### config.mk
export PLATFORM = ihp-sg13g2
export DESIGN_NAME = barrel_shift_arbiter
export DESIGN_NICKNAME = d
export VERILOG_FILES = /design/src/rtl/barrel_shift_arbiter.sv
export SDC_FILE = /design/constraint.sdc
export NUM_CORES = 1
export LEC_CHECK = 0
export ABC_AREA = 1
export BUFFER_PORTS_ARGS = -buffer_cell sg13g2_buf_2
export CORE_MARGIN = 20
export CORE_UTILIZATION = 40
export CTS_CLUSTER_DIAMETER = 150
export CTS_CLUSTER_SIZE = 6
export DETAILED_ROUTE_END_ITERATION = 10
export GPL_ROUTABILITY_DRIVEN = 0
export PLACE_DENSITY = 0.68
export SLEW_MARGIN = 15
export SYNTH_ARGS = -nofsm -noshare
export SYNTH_HDL_FRONTEND = slang
export SYNTH_SLANG_ARGS = --single-unit
### constraint.sdc
create_clock -name clk -period 2.9 [get_ports clk]
set_input_delay 0.58 -clock clk [delete_from_list [all_inputs] [get_ports clk]]
set_output_delay 0.58 -clock clk [all_outputs]
set_load 0.02 [all_outputs]
### src/rtl/barrel_shift_arbiter.sv
`default_nettype none
// ============================================================================
//  Module      : barrel_shift_arbiter
//  Description : Round-robin arbiter that shares one external combinational
//                barrel shifter among N_REQ requesters. Shift amounts up to
//                2*(DATA_W-1) are served by running the shifter twice; the
//                tagged result is returned through a valid/ready port.
//  Ports       :
//    clk, rst              rising-edge clock, asynchronous active-high reset
//    req_valid/req_ready   per-requester handshake (one ready bit at most)
//    req_data/req_amt/     per-requester operand, amount and direction,
//    req_dir               packed as slices of width DATA_W / AMT_W / 1
//    sh_in_data/sh_shift/  operands driven to the shared shifter
//    sh_dir
//    sh_out_data           combinational result returned by the shifter
//    res_valid/res_ready   result handshake
//    res_data/res_id       shifted result and owning requester index
//  Revision    : 1.0  initial release
// ============================================================================
module barrel_shift_arbiter #(
  parameter int N_REQ  = 2,
  parameter int DATA_W = 8,
  parameter int SH_W   = $clog2(DATA_W),
  parameter int AMT_W  = SH_W + 1,
  parameter int ID_W   = (N_REQ > 1) ? $clog2(N_REQ) : 1
) (
  input  logic                    clk,
  input  logic                    rst,
  input  logic [N_REQ-1:0]        req_valid,
  output logic [N_REQ-1:0]        req_ready,
  input  logic [N_REQ*DATA_W-1:0] req_data,
  input  logic [N_REQ*AMT_W-1:0]  req_amt,
  input  logic [N_REQ-1:0]        req_dir,
  output logic [DATA_W-1:0]       sh_in_data,
  output logic [SH_W-1:0]         sh_shift,
  output logic                    sh_dir,
  input  logic [DATA_W-1:0]       sh_out_data,
  output logic                    res_valid,
  input  logic                    res_ready,
  output logic [DATA_W-1:0]       res_data,
  output logic [ID_W-1:0]         res_id
);

  // --------------------------------------------------------------------------
  // Constants
  // --------------------------------------------------------------------------
  localparam logic [1:0] c_ST_IDLE  = 2'd0;
  localparam logic [1:0] c_ST_PASS1 = 2'd1;
  localparam logic [1:0] c_ST_PASS2 = 2'd2;
  localparam logic [1:0] c_ST_HOLD  = 2'd3;

  // Largest shift one pass of the shifter can apply, in both widths.
  localparam logic [AMT_W-1:0] c_PASS_MAX = AMT_W'(DATA_W - 1);
  localparam logic [SH_W-1:0]  c_SH_FULL  = SH_W'(DATA_W - 1);
  // Largest amount the two passes together can apply.
  localparam logic [AMT_W-1:0] c_AMT_MAX  = AMT_W'(2 * (DATA_W - 1));
  localparam logic [ID_W-1:0]  c_PTR_RST  = ID_W'(N_REQ - 1);

  // --------------------------------------------------------------------------
  // Registers and wires
  // --------------------------------------------------------------------------
  logic [1:0]        r_state;
  logic [1:0]        w_state_nxt;
  logic [ID_W-1:0]   r_ptr;
  logic [ID_W-1:0]   r_id;
  logic [DATA_W-1:0] r_data;
  logic [AMT_W-1:0]  r_amt;
  logic              r_dir;
  logic [DATA_W-1:0] r_acc;

  logic              w_grant_any;
  logic              w_grant_fire;
  logic [ID_W-1:0]   w_grant_id;
  logic [DATA_W-1:0] w_sel_data;
  logic [AMT_W-1:0]  w_sel_amt;
  logic              w_sel_dir;

  logic              w_two_pass;
  logic [AMT_W-1:0]  w_amt_clamped;
  logic [SH_W-1:0]   w_sh1;
  logic [SH_W-1:0]   w_sh2;

  // --------------------------------------------------------------------------
  // Round-robin selection
  // The search starts just after the last winner. It is done in two sweeps
  // over constant indices: first the requesters above r_ptr, then those at or
  // below it (wrap-around). The first valid hit wins and its payload is
  // multiplexed out for capture.
  // --------------------------------------------------------------------------
  always_comb begin
    w_grant_any = 1'b0;
    w_grant_id  = '0;
    w_sel_data  = '0;
    w_sel_amt   = '0;
    w_sel_dir   = 1'b0;
    for (int sweep = 0; sweep < 2; sweep++) begin
      for (int i = 0; i < N_REQ; i++) begin
        if (!w_grant_any && req_valid[i] &&
            (((sweep == 0) && (ID_W'(i) >  r_ptr)) ||
             ((sweep == 1) && (ID_W'(i) <= r_ptr)))) begin
          w_grant_any = 1'b1;
          w_grant_id  = ID_W'(i);
          w_sel_data  = req_data[i*DATA_W +: DATA_W];
          w_sel_amt   = req_amt[i*AMT_W +: AMT_W];
          w_sel_dir   = req_dir[i];
        end
      end
    end
  end

  // A grant only exists in IDLE; reset forces it off so that req_ready is
  // low immediately while rst is held, even with requests pending.
  assign w_grant_fire = (r_state == c_ST_IDLE) && w_grant_any && !rst;

  generate
    for (genvar gi = 0; gi < N_REQ; gi++) begin : g_ready
      assign req_ready[gi] = w_grant_fire && (w_grant_id == ID_W'(gi));
    end
  endgenerate

  // --------------------------------------------------------------------------
  // Pass amount split
  // Pass 1 applies up to DATA_W-1; pass 2 applies the remainder. Amounts
  // beyond the two-pass reach are clamped (the result is zero either way).
  // --------------------------------------------------------------------------
  assign w_two_pass    = (r_amt > c_PASS_MAX);
  assign w_amt_clamped = (r_amt > c_AMT_MAX) ? c_AMT_MAX : r_amt;
  assign w_sh1         = w_two_pass ? c_SH_FULL : r_amt[SH_W-1:0];
  assign w_sh2         = SH_W'(w_amt_clamped - c_PASS_MAX);

  // --------------------------------------------------------------------------
  // FSM: state register
  // --------------------------------------------------------------------------
  always_ff @(posedge clk or posedge rst) begin
    if (rst) begin
      r_state <= c_ST_IDLE;
    end else begin
      r_state <= w_state_nxt;
    end
  end

  // --------------------------------------------------------------------------
  // FSM: next-state logic
  // --------------------------------------------------------------------------
  always_comb begin
    w_state_nxt = r_state;
    case (r_state)
      c_ST_IDLE:  if (w_grant_fire) w_state_nxt = c_ST_PASS1;
      c_ST_PASS1: w_state_nxt = w_two_pass ? c_ST_PASS2 : c_ST_HOLD;
      c_ST_PASS2: w_state_nxt = c_ST_HOLD;
      c_ST_HOLD:  if (res_ready) w_state_nxt = c_ST_IDLE;
      default:    w_state_nxt = c_ST_IDLE;
    endcase
  end

  // --------------------------------------------------------------------------
  // FSM: outputs. The shifter inputs are zero unless a pass is running.
  // --------------------------------------------------------------------------
  always_comb begin
    sh_in_data = '0;
    sh_shift   = '0;
    sh_dir     = 1'b0;
    res_valid  = 1'b0;
    case (r_state)
      c_ST_PASS1: begin
        sh_in_data = r_data;
        sh_shift   = w_sh1;
        sh_dir     = r_dir;
      end
      c_ST_PASS2: begin
        sh_in_data = r_acc;
        sh_shift   = w_sh2;
        sh_dir     = r_dir;
      end
      c_ST_HOLD: begin
        res_valid  = 1'b1;
      end
      default: begin
        res_valid  = 1'b0;
      end
    endcase
  end

  // r_acc and r_id only change outside HOLD, so the result stays stable
  // while the consumer stalls.
  assign res_data = r_acc;
  assign res_id   = r_id;

  // --------------------------------------------------------------------------
  // Datapath registers: request capture, pointer and pass accumulator
  // --------------------------------------------------------------------------
  always_ff @(posedge clk or posedge rst) begin
    if (rst) begin
      r_ptr  <= c_PTR_RST;
      r_id   <= '0;
      r_data <= '0;
      r_amt  <= '0;
      r_dir  <= 1'b0;
      r_acc  <= '0;
    end else begin
      if (w_grant_fire) begin
        r_ptr  <= w_grant_id;
        r_id   <= w_grant_id;
        r_data <= w_sel_data;
        r_amt  <= w_sel_amt;
        r_dir  <= w_sel_dir;
      end
      if ((r_state == c_ST_PASS1) || (r_state == c_ST_PASS2)) begin
        r_acc <= sh_out_data;
      end
    end
  end

endmodule
`default_nettype wire
==> metrics.md, run 1 <==
| Metric | Value |
|---|---|
| CP endpoint kind | `output pin` |
| Nets | `315` |
| H-tree levels | `2` |
| CTS Buffer Depth | `2` |
| Flop pwr share | `50.8%` |
| Tap Cells | `0` |
| Post-cts resize count | `0` |
| Main combinational cell family by area after synthesis | `simple AND/OR/NAND/NOR gates` |
| Total Wirelength | `5.74 mm` |
| Routed Antenna Nets | `0` |
| Pwr/cell area | `443 nW/µm²` |
| Setup violators final | `0` |
| Max_cap viols | `0` |
| # DRC | `0` |
| Switching Share | `34.2%` |
| Detailed-router iteration count before antenna repair | `4` |
| Register area | `1220 µm²` |
| Final Max Slew Viols | `0` |
| HP Start | `res_id$_DFFE_PP0P_` |
| Synth Cell Area | `2790 µm²` |
| Row count | `21` |
| Core footprint | `6590 µm²` |
| Initial antenna violation count | `0` |
| Antenna Cells | `0` |
| Xor/xnor share of the synthesized area | `0%` |
| Reg2Reg Setup Slack | `1.68 ns` |
| Tmin final | `1.74 ns` |
| Critical path data arrival time | `1.16 ns` |
| Vias per cell | `5.24` |
| Die X | `124 µm` |
| Yosys warnings | `1` |
| Hold path depth | `2` |
| Worst Hold Endpoint | `res_id$_DFFE_PP0P_` |
| Clock power share | `9.5%` |
| Clk slew on worst S/H paths | `0.05 ns` |
| Clock sink count | `25` |
| DR iter-0 viols | `50` |
| Total negative setup slack | `0 ns` |
| # IOs | `63` |
| Least-Margin Pin Slew | `0.231 ns` |
| Mux contribution to synthesized area | `0%` |
| Max IR drop VDD | `2.10 mV` |
| Leak pwr | `213 nW` |
| DR WL/cell | `20.7 µm` |
| Vias in the first global route | `1570` |
| Layout Skew | `0.00413 ns` |
| Net Sw Power | `0.000513 W` |
| Worst-Skew Late Latency | `0.20 ns` |
| First-pass GRT wire length | `8.91 mm` |
| Critical path required time | `2.32 ns` |
| Pin count of the biggest net entering global routing | `9` |
| Die Height | `124 µm` |
| Port Buffers | `62` |
| Worst r2r src | `r_state[0]$_DFFE_PP0P_` |
| Syn Area/Cell | `13.9 µm²` |
| Yosys reg bits | `25` |
| Post-Syn Instances | `201` |
| Gr ovfl total | `0` |
| RSZ-0062 raised after global routing | `false` |
| Min-delay worst type | `reg2reg` |
| Crit start category | `input port` |
| Fin cells | `277` |
| Status | `complete, no violations` |
| Via count | `1451` |
| Simple-Gate Fraction of Synth Area | `37.3%` |
| Int Pwr | `0.000986 W` |
| Total CTS buffers | `5` |
| GRT Total Usage | `5.17%` |
| Area grow syn2layout | `21.4%` |
| Final worst-path cycle share | `60.1%` |
| Syn_nets | `240` |
| Slew HR | `90.8%` |
| FILL cells | `423` |
| Fmax | `0.573 GHz` |
| Post-synthesis compound-gate area fraction | `8.45%` |
| Reg2reg path depth | `7` |
| Combinational Power Share | `39.7%` |
| Inst Count DP | `269` |
| DP HPWL | `4.77 mm` |
| Max-fanout violation count | `0` |
| Reg2Reg Capture Point | `res_data[0]$_DFFE_PP0P_` |
| Final hold violations | `0` |
| Share of cells above drive strength 1 | `34.7%` |
| Area of the multi-input gates | `1280 µm²` |
| Seq/Total Area, Yosys | `43.9%` |
| Synth unique cells | `20` |
| Post-CTS Setup Repair Bufs | `0` |
| CTS tree | `done` |
| Critical path type | `in2out` |
| Die outline area | `15300 µm²` |
| Root buffer cell | `buf_4` |
| # hold bufs at CTS | `0` |
| CP Max Fanout | `6` |
| Initial cell density of the core | `42.3%` |
-- cells by family (layout without fill, tap and decap cells) --
kind of cell	after synthesis	after routing
buffers and inverters	29	105
AO/OA/AOI/OAI	26	26
flip-flops	25	25
AND/OR/NAND/NOR	121	121
-- synthesized netlist by cell type --
cell type,number,share of area (%)
nand2_1,51,13
nand3_1,30,9.8
dfrbpq_1,25,44
nand2_2,22,8.6
inv_1,17,3.3
a21oi_1,13,4.2
o21ai_1,13,4.2
nor2_1,9,2.3
buf_8,3,2.5
buf_1,2,0.52
buf_2,2,0.65
inv_2,2,0.52
nand2b_1,2,0.65
nor2_2,2,0.78
nor2b_1,2,0.65
nor2b_2,2,0.91
buf_16,1,1.6
buf_4,1,0.52
inv_8,1,0.65
nand4_1,1,0.39
-- flip-flops by register name, summed over array words and instances, names as in the netlist --
register / flops
r_ptr: 1
res_data: 8
r_dir: 1
r_data: 8
r_amt: 4
r_state: 2
res_id: 1
-- layout make-up --
class,count,share of cell area [%]
Inverter,20,3.70
Clock inverter,3,0.482
Timing Repair Buffer,77,19.8
Sequential cell,25,36.2
Multi-Input combinational cell,147,37.7
Clock buffer,5,2.14
-- placed cells by master (no fill, tap or decap), types with 5 or more instances in the layout --
cell,instances
a21oi_1,13
buf_1,15
buf_2,62
buf_4,5
dfrbpq_1,25
inv_1,20
nand2_1,51
nand2_2,22
nand3_1,30
nor2_1,9
o21ai_1,13
-- metal layers --
metal   routed length (µm)  up-vias  track usage (%)
Metal1                   -      811                -
Metal2                2940      623             12.3
Metal3                2740       17             8.76
Metal4                  50        0                0
Metal5                   0        -                0
-- critical path, cell delays in order --
cell and delay (ns):
buf_2 0.06, inv_1 0.11, nand3_1 0.18, nor2b_1 0.11, buf_2 0.13
-- through the flow --
step           instance area, µm²  hold slack (ns)  setup WS [ns]  util [%]  power [W]
2_1_floorplan                2790            0.269          0.842         -    0.00118
3_3_place_gp                 3300            0.277           1.16      50.0    0.00136
3_5_place_dp                 3300            0.281           1.14      50.0    0.00137
4_1_cts                      3390            0.295           1.14      51.4    0.00151
5_1_grt                      3390            0.306           1.08      51.4    0.00159
6_report                     3390            0.289           1.16      51.4    0.00150
-- how the worst max path moves through the flow --
stage	slack [ns]	to	from	depth (start not counted)
2_1_floorplan	0.84	req_ready[1]	rst	4
3_3_place_gp	1.16	req_ready[1]	rst	5
3_5_place_dp	1.14	req_ready[1]	rst	5
4_1_cts	1.14	req_ready[1]	rst	5
5_1_grt	1.08	req_ready[1]	rst	5
6_report	1.16	req_ready[1]	rst	5
-- power by group through the flow --
stage	registers, W	logic [W]	clock network, W
detailed placement	0.000768	0.000602	0
global placement	0.000764	0.000594	0
global route	0.000774	0.000663	0.000157
CTS	0.000763	0.000606	0.000146
floorplan	0.000784	0.000393	0
finish	0.000761	0.000596	0.000142
Power figures use the tool's default switching activity.
==> run 2, diff against run 1 <==
--- a/config.mk
+++ b/config.mk
@@ -5,7 +5,7 @@
 export SDC_FILE = /design/constraint.sdc
 export NUM_CORES = 1
 export LEC_CHECK = 0
-export ABC_AREA = 1
+export ABC_AREA = 0
 export BUFFER_PORTS_ARGS = -buffer_cell sg13g2_buf_2
 export CORE_MARGIN = 20
 export CORE_UTILIZATION = 40
@@ -13,7 +13,7 @@
 export CTS_CLUSTER_SIZE = 6
 export DETAILED_ROUTE_END_ITERATION = 10
 export GPL_ROUTABILITY_DRIVEN = 0
-export PLACE_DENSITY = 0.68
+export PLACE_DENSITY = 0.72
 export SLEW_MARGIN = 15
 export SYNTH_ARGS = -nofsm -noshare
 export SYNTH_HDL_FRONTEND = slang
==> constraint.sdc (replaced) <==
create_clock -name clk -period 1.4 [get_ports clk]
set_input_delay 0.28 -clock clk [delete_from_list [all_inputs] [get_ports clk]]
set_output_delay 0.28 -clock clk [all_outputs]
set_load 0.02 [all_outputs]
==> metrics.md, run 2 <==
| Metric | Value |
|---|---|
| Initial antenna violation count | `0` |
| Max_cap viols | `0` |
| Top_reg_cell synth | `dfrbpq_1` |
| Clock sink count | `25` |
| Antenna Cells | `0` |
| Die Height | `121 µm` |
| Root buffer cell | `buf_4` |
| Syn_nets | `193` |
| # hold bufs at CTS | `0` |
| Initial cell density of the core | `42.9%` |
| Syn Area/Cell | `17.0 µm²` |
| Design Area, Final | `3220 µm²` |
| Most numerous cell in the Yosys netlist | `nand4_1` |
| Total Wirelength | `6.16 mm` |
| Min-delay worst type | `in2reg` |
| CTS Buffer Depth | `2` |
| Die X | `121 µm` |
| Synth cell count leaders | `nand4_1, dfrbpq_1, o21ai_1` |
| Final worst-path cycle share | `91.8%` |
| Detailed-router iteration count before antenna repair | `4` |
| Total negative setup slack | `0 ns` |
| Reg2reg path depth | `5` |
| Synth unique cells | `23` |
| Top cell type's share of synthesized area | `46.8%` |
| CP Max Fanout | `8` |
| Fmax | `0.778 GHz` |
| Leak pwr | `191 nW` |
| Vias in the first global route | `1504` |
| Tmin final | `1.28 ns` |
| Critical path type | `reg2out` |
| Vias per cell | `6.03` |
| Yosys warnings | `1` |
| Critical path data arrival time | `1.00 ns` |
| Most common cell after layout, fill and taps aside | `buf_2` |
| Die outline area | `14600 µm²` |
| Via count | `1386` |
| GRT Total Usage | `5.93%` |
| Final Max Slew Viols | `0` |
| Max-fanout violation count | `0` |
| H-tree levels | `2` |
| Synth area leader | `dfrbpq_1` |
| Critical path required time | `1.12 ns` |
| Slew HR | `90.0%` |
| Crit start category | `flip-flop` |
| Core footprint | `6100 µm²` |
| Post-Syn Instances | `154` |
| Least-Margin Pin Slew | `0.251 ns` |
| Setup violators final | `0` |
| Final hold violations | `0` |
| RSZ-0062 raised after global routing | `false` |
| Nets | `268` |
| Dpl cell area | `3120 µm²` |
| DP HPWL | `5.03 mm` |
| Area grow syn2layout | `23.0%` |
| Yosys reg bits | `25` |
| Total CTS buffers | `5` |
| Synth Cell Area | `2620 µm²` |
| Share of cells above drive strength 1 | `32.6%` |
| CTS tree | `done` |
| CP endpoint kind | `output pin` |
| Layout Skew | `0.00493 ns` |
| Port Buffers | `62` |
| Most frequent cells in the layout | `buf_2, nand4_1, dfrbpq_1` |
| Worst-Skew Late Latency | `0.19 ns` |
| Hold path depth | `2` |
| # DRC | `0` |
| First-pass GRT wire length | `9.40 mm` |
| # IOs | `63` |
| Pwr/cell area | `968 nW/µm²` |
| Gr ovfl total | `0` |
| Seq/Total Area, Yosys | `46.8%` |
| Row count | `20` |
| Tap Cells | `0` |
| Max IR drop VDD | `7.22 mV` |
| Routed Antenna Nets | `0` |
| DR WL/cell | `26.8 µm` |
| Post-CTS Setup Repair Bufs | `0` |
| Pin count of the biggest net entering global routing | `9` |
| Status | `complete, no violations` |
| Synth top area cells | `dfrbpq_1, nand4_1, o21ai_1` |
| DR iter-0 viols | `47` |
| Clk slew on worst S/H paths | `0.05 ns` |
-- run 2: critical path, cell delays in order (launching register included) --
cell	delay (ns)
dfrbpq_1	0.28
nor2b_2	0.16
buf_2	0.13
a22oi_1	0.10
inv_1	0.04
buf_2	0.10
-- run 2: what timing repair did --
item                                    CTS  global route
resized for setup                         2             2
endpoints found under the hold margin     0             0
gates cloned                              0             0
endpoints found under the setup margin    8             9
-- run 2: worst paths after layout --
check                                           to                    from  slack, ns
max                                  sh_in_data[4]  r_state[1]$_DFFE_PP0P_       0.12
min                        res_data[7]$_DFFE_PP0P_          sh_out_data[7]       0.27
max reg2reg                  r_data[2]$_DFFE_PP0P_  r_state[1]$_DFFE_PP0P_       0.28
min reg2reg                      r_dir$_DFFE_PP0P_       r_dir$_DFFE_PP0P_       0.32
max in group asynchronous  res_data[1]$_DFFE_PP0P_                     rst       0.64
min in group asynchronous  res_data[7]$_DFFE_PP0P_                     rst       0.45
-- run 2: stage by stage --
step                util (%)  hold WS, ns  cells  setup slack (ns)  power (W)
floorplan                  -        0.286    154             0.352    0.00245
global placement        51.2        0.303    222             0.216    0.00282
detailed placement      51.2        0.308    222             0.154    0.00284
CTS                     52.7        0.268    230            0.0338    0.00314
global route            52.8        0.264    230            0.0438    0.00330
finish                  52.8        0.271    230             0.115    0.00311
-- run 2: power breakdown --
| group | switching, W | internal [W] |
|---|---|---|
| clock | 0.000156 | 0.000138 |
| sequential | 0.000190 | 0.00143 |
| combinational | 0.000643 | 0.000557 |
-- run 2: cell families after synthesis --
logic type             after synthesis  share of synthesized area, %
and+or+nand+nor                     60                          23.4
AOI/OAI and AO/OA                   34                          12.7
DFF                                 25                          46.8
buffers and inverters               25                          10.1
muxes                               10                          6.94
-- run 2: layer usage --
metal | vias up | wire (µm) | GRT usage [%]
Metal4 | 0 | 27 | 0
Metal1 | 738 | - | -
Metal2 | 638 | 3110 | 13.7
Metal5 | - | 0 | 0
Metal3 | 10 | 3030 | 10.4
-- run 2: area by class of cell --
| class | count | area, µm² |
|---|---|---|
| Multi-Input combinational cell | 104 | 1130 |
| Timing Repair Buffer | 82 | 711 |
| Clock buffer | 5 | 72.6 |
| Clock inverter | 3 | 16.3 |
| Fill cell | 385 | 2880 |
| Sequential cell | 25 | 1230 |
| Inverter | 11 | 59.9 |
==> run 3, diff against run 2 <==
--- a/config.mk
+++ b/config.mk
@@ -5,7 +5,7 @@
 export SDC_FILE = /design/constraint.sdc
 export NUM_CORES = 1
 export LEC_CHECK = 0
-export ABC_AREA = 0
+export ABC_AREA = 1
 export BUFFER_PORTS_ARGS = -buffer_cell sg13g2_buf_2
 export CORE_MARGIN = 20
 export CORE_UTILIZATION = 40
@@ -13,7 +13,7 @@
 export CTS_CLUSTER_SIZE = 6
 export DETAILED_ROUTE_END_ITERATION = 10
 export GPL_ROUTABILITY_DRIVEN = 0
-export PLACE_DENSITY = 0.72
+export PLACE_DENSITY = 0.71
 export SLEW_MARGIN = 15
 export SYNTH_ARGS = -nofsm -noshare
 export SYNTH_HDL_FRONTEND = slang
==> metrics.md, run 3 (synthesis gave the netlist of run 1 again) <==
| Metric | Value |
|---|---|
| Critical path required time | `1.12 ns` |
| Vias in the first global route | `1480` |
| # DRC | `0` |
| Vias per cell | `5.02` |
| Core footprint | `6590 µm²` |
| Leak pwr | `211 nW` |
| Area grow syn2layout | `22.2%` |
| Pwr/cell area | `909 nW/µm²` |
| # IOs | `63` |
| Critical path data arrival time | `1.01 ns` |
| CP Max Fanout | `8` |
| Setup violators final | `0` |
| Row count | `21` |
| Reg2Reg Setup Slack | `0.39 ns` |
| CTS Buffer Depth | `2` |
| Pin count of the biggest net entering global routing | `9` |
| Gr ovfl total | `0` |
| Final Max Slew Viols | `0` |
| Max-fanout violation count | `0` |
| Max IR drop VDD | `11.5 mV` |
| Initial antenna violation count | `0` |
| Slowest CP cell | `dfrbpq_1` |
| Least-Margin Pin Slew | `0.224 ns` |
| H-tree levels | `2` |
| Setup crit end | `sh_shift[0]` |
| Reg2Reg Capture Point | `r_data[0]$_DFFE_PP0P_` |
| Most common cell after layout, fill and taps aside | `buf_2` |
| Crit start category | `flip-flop` |
| Initial cell density of the core | `42.3%` |
| DP HPWL | `4.66 mm` |
| DR iter-0 viols | `47` |
| Final core utilization | `51.7%` |
| GRT Total Usage | `5.16%` |
| Nets | `317` |
| Reg2reg path depth | `7` |
| Root buffer cell | `buf_4` |
| Min-delay worst type | `in2reg` |
| Tap Cells | `0` |
| Worst-Skew Late Latency | `0.19 ns` |
| Metal4 WL | `18 µm` |
| Port Buffers | `62` |
| Metal3 routed WL | `2.70 mm` |
| Die X | `124 µm` |
| Routed Antenna Nets | `0` |
| CP delay by family, top | `buffers and inverters` |
| Detailed-router iteration count before antenna repair | `4` |
| Fmax | `0.778 GHz` |
| Total Wirelength | `5.58 mm` |
| Total CTS buffers | `5` |
| Fin cells | `279` |
| Inst Count DP | `270` |
| Antenna Cells | `0` |
| Slew HR | `91.1%` |
| Die Height | `124 µm` |
| Tmin final | `1.29 ns` |
| Max_cap viols | `0` |
| Worst path buffer plus inverter count | `2` |
| Wl on Metal2 | `2.85 mm` |
| Status | `complete, no violations` |
| Worst r2r src | `r_state[0]$_DFFE_PP0P_` |
| CTS tree | `done` |
| Slowest stage delay, CP | `0.24 ns` |
| Clock sink count | `25` |
| Clk slew on worst S/H paths | `0.05 ns` |
| Crit path from | `r_state[0]$_DFFE_PP0P_` |
| CP endpoint kind | `output pin` |
| Die outline area | `15300 µm²` |
| Via count | `1401` |
| Total negative setup slack | `0 ns` |
| Layout Skew | `0.00491 ns` |
| Most frequent cells in the layout | `buf_2, nand2_1, nand3_1` |
| DR WL/cell | `20.0 µm` |
| Critical path type | `reg2out` |
| Final worst-path cycle share | `91.9%` |
| Critical path depth | `5` |
| First-pass GRT wire length | `8.73 mm` |
| Share of cells above drive strength 1 | `36.2%` |
| Crit-path cells | `nor2b_2 > buf_2 > o21ai_1 > o21ai_1 > buf_2` |
| RSZ-0062 raised after global routing | `false` |
| Final hold violations | `0` |
run 3: stage by stage:
stage / power [W] / setup slack (ns) / hold slack [ns] / instance area [µm²]
after detailed placement: 0.00283 / 0.214 / 0.283 / 3310
after global placement: 0.00282 / 0.245 / 0.289 / 3310
after floorplan: 0.00244 / 0.179 / 0.269 / 2790
after CTS: 0.00312 / 0.0400 / 0.253 / 3400
after global routing: 0.00331 / 0.0305 / 0.250 / 3410
final: 0.00310 / 0.114 / 0.261 / 3410
run 3: how the worst min path moves through the flow:
stage	slack, ns	start	cells after the start	to
4_1_cts	0.25	sh_out_data[7]	3	res_data[7]$_DFFE_PP0P_
2_1_floorplan	0.27	r_dir$_DFFE_PP0P_	2	r_dir$_DFFE_PP0P_
3_3_place_gp	0.29	res_id$_DFFE_PP0P_	2	res_id$_DFFE_PP0P_
5_1_grt	0.25	sh_out_data[5]	3	res_data[5]$_DFFE_PP0P_
6_report	0.26	sh_out_data[5]	3	res_data[5]$_DFFE_PP0P_
3_5_place_dp	0.28	r_dir$_DFFE_PP0P_	2	r_dir$_DFFE_PP0P_
run 3: repair_timing:
action	CTS	global route
hold buffers	0	0
resized for setup	0	2
endpoints found under the setup margin	0	8
setup buffers	0	1
run 3: tightest hold or removal path: cells and delay by family:
kind	cells	cell delay [ns]
buffers and inverters	1	0.05
AND/OR/NAND/NOR	1	0.03
AO/OA/AOI/OAI	1	0.03
run 3: layout make-up:
type / count / area [µm²]
Clock buffer: 5 / 72.6
Clock inverter: 3 / 16.3
Fill cell: 425 / 3180
Inverter: 20 / 127
Multi-Input combinational cell: 147 / 1280
Sequential cell: 25 / 1220
Timing Repair Buffer: 79 / 693
run 3: power by group:
part	switching (W)	internal (W)
registers	0.000155	0.00142
logic	0.000742	0.000495
clock network	0.000147	0.000138
run 3: routing by layer:
metal   part of all wire (%)  global-route usage, %  up-vias
Metal5                     0                      0        -
Metal4                  0.32                      0        0
Metal3                    49                   8.87        6
Metal2                    51                   12.1      582
Metal1                     -                      -      813
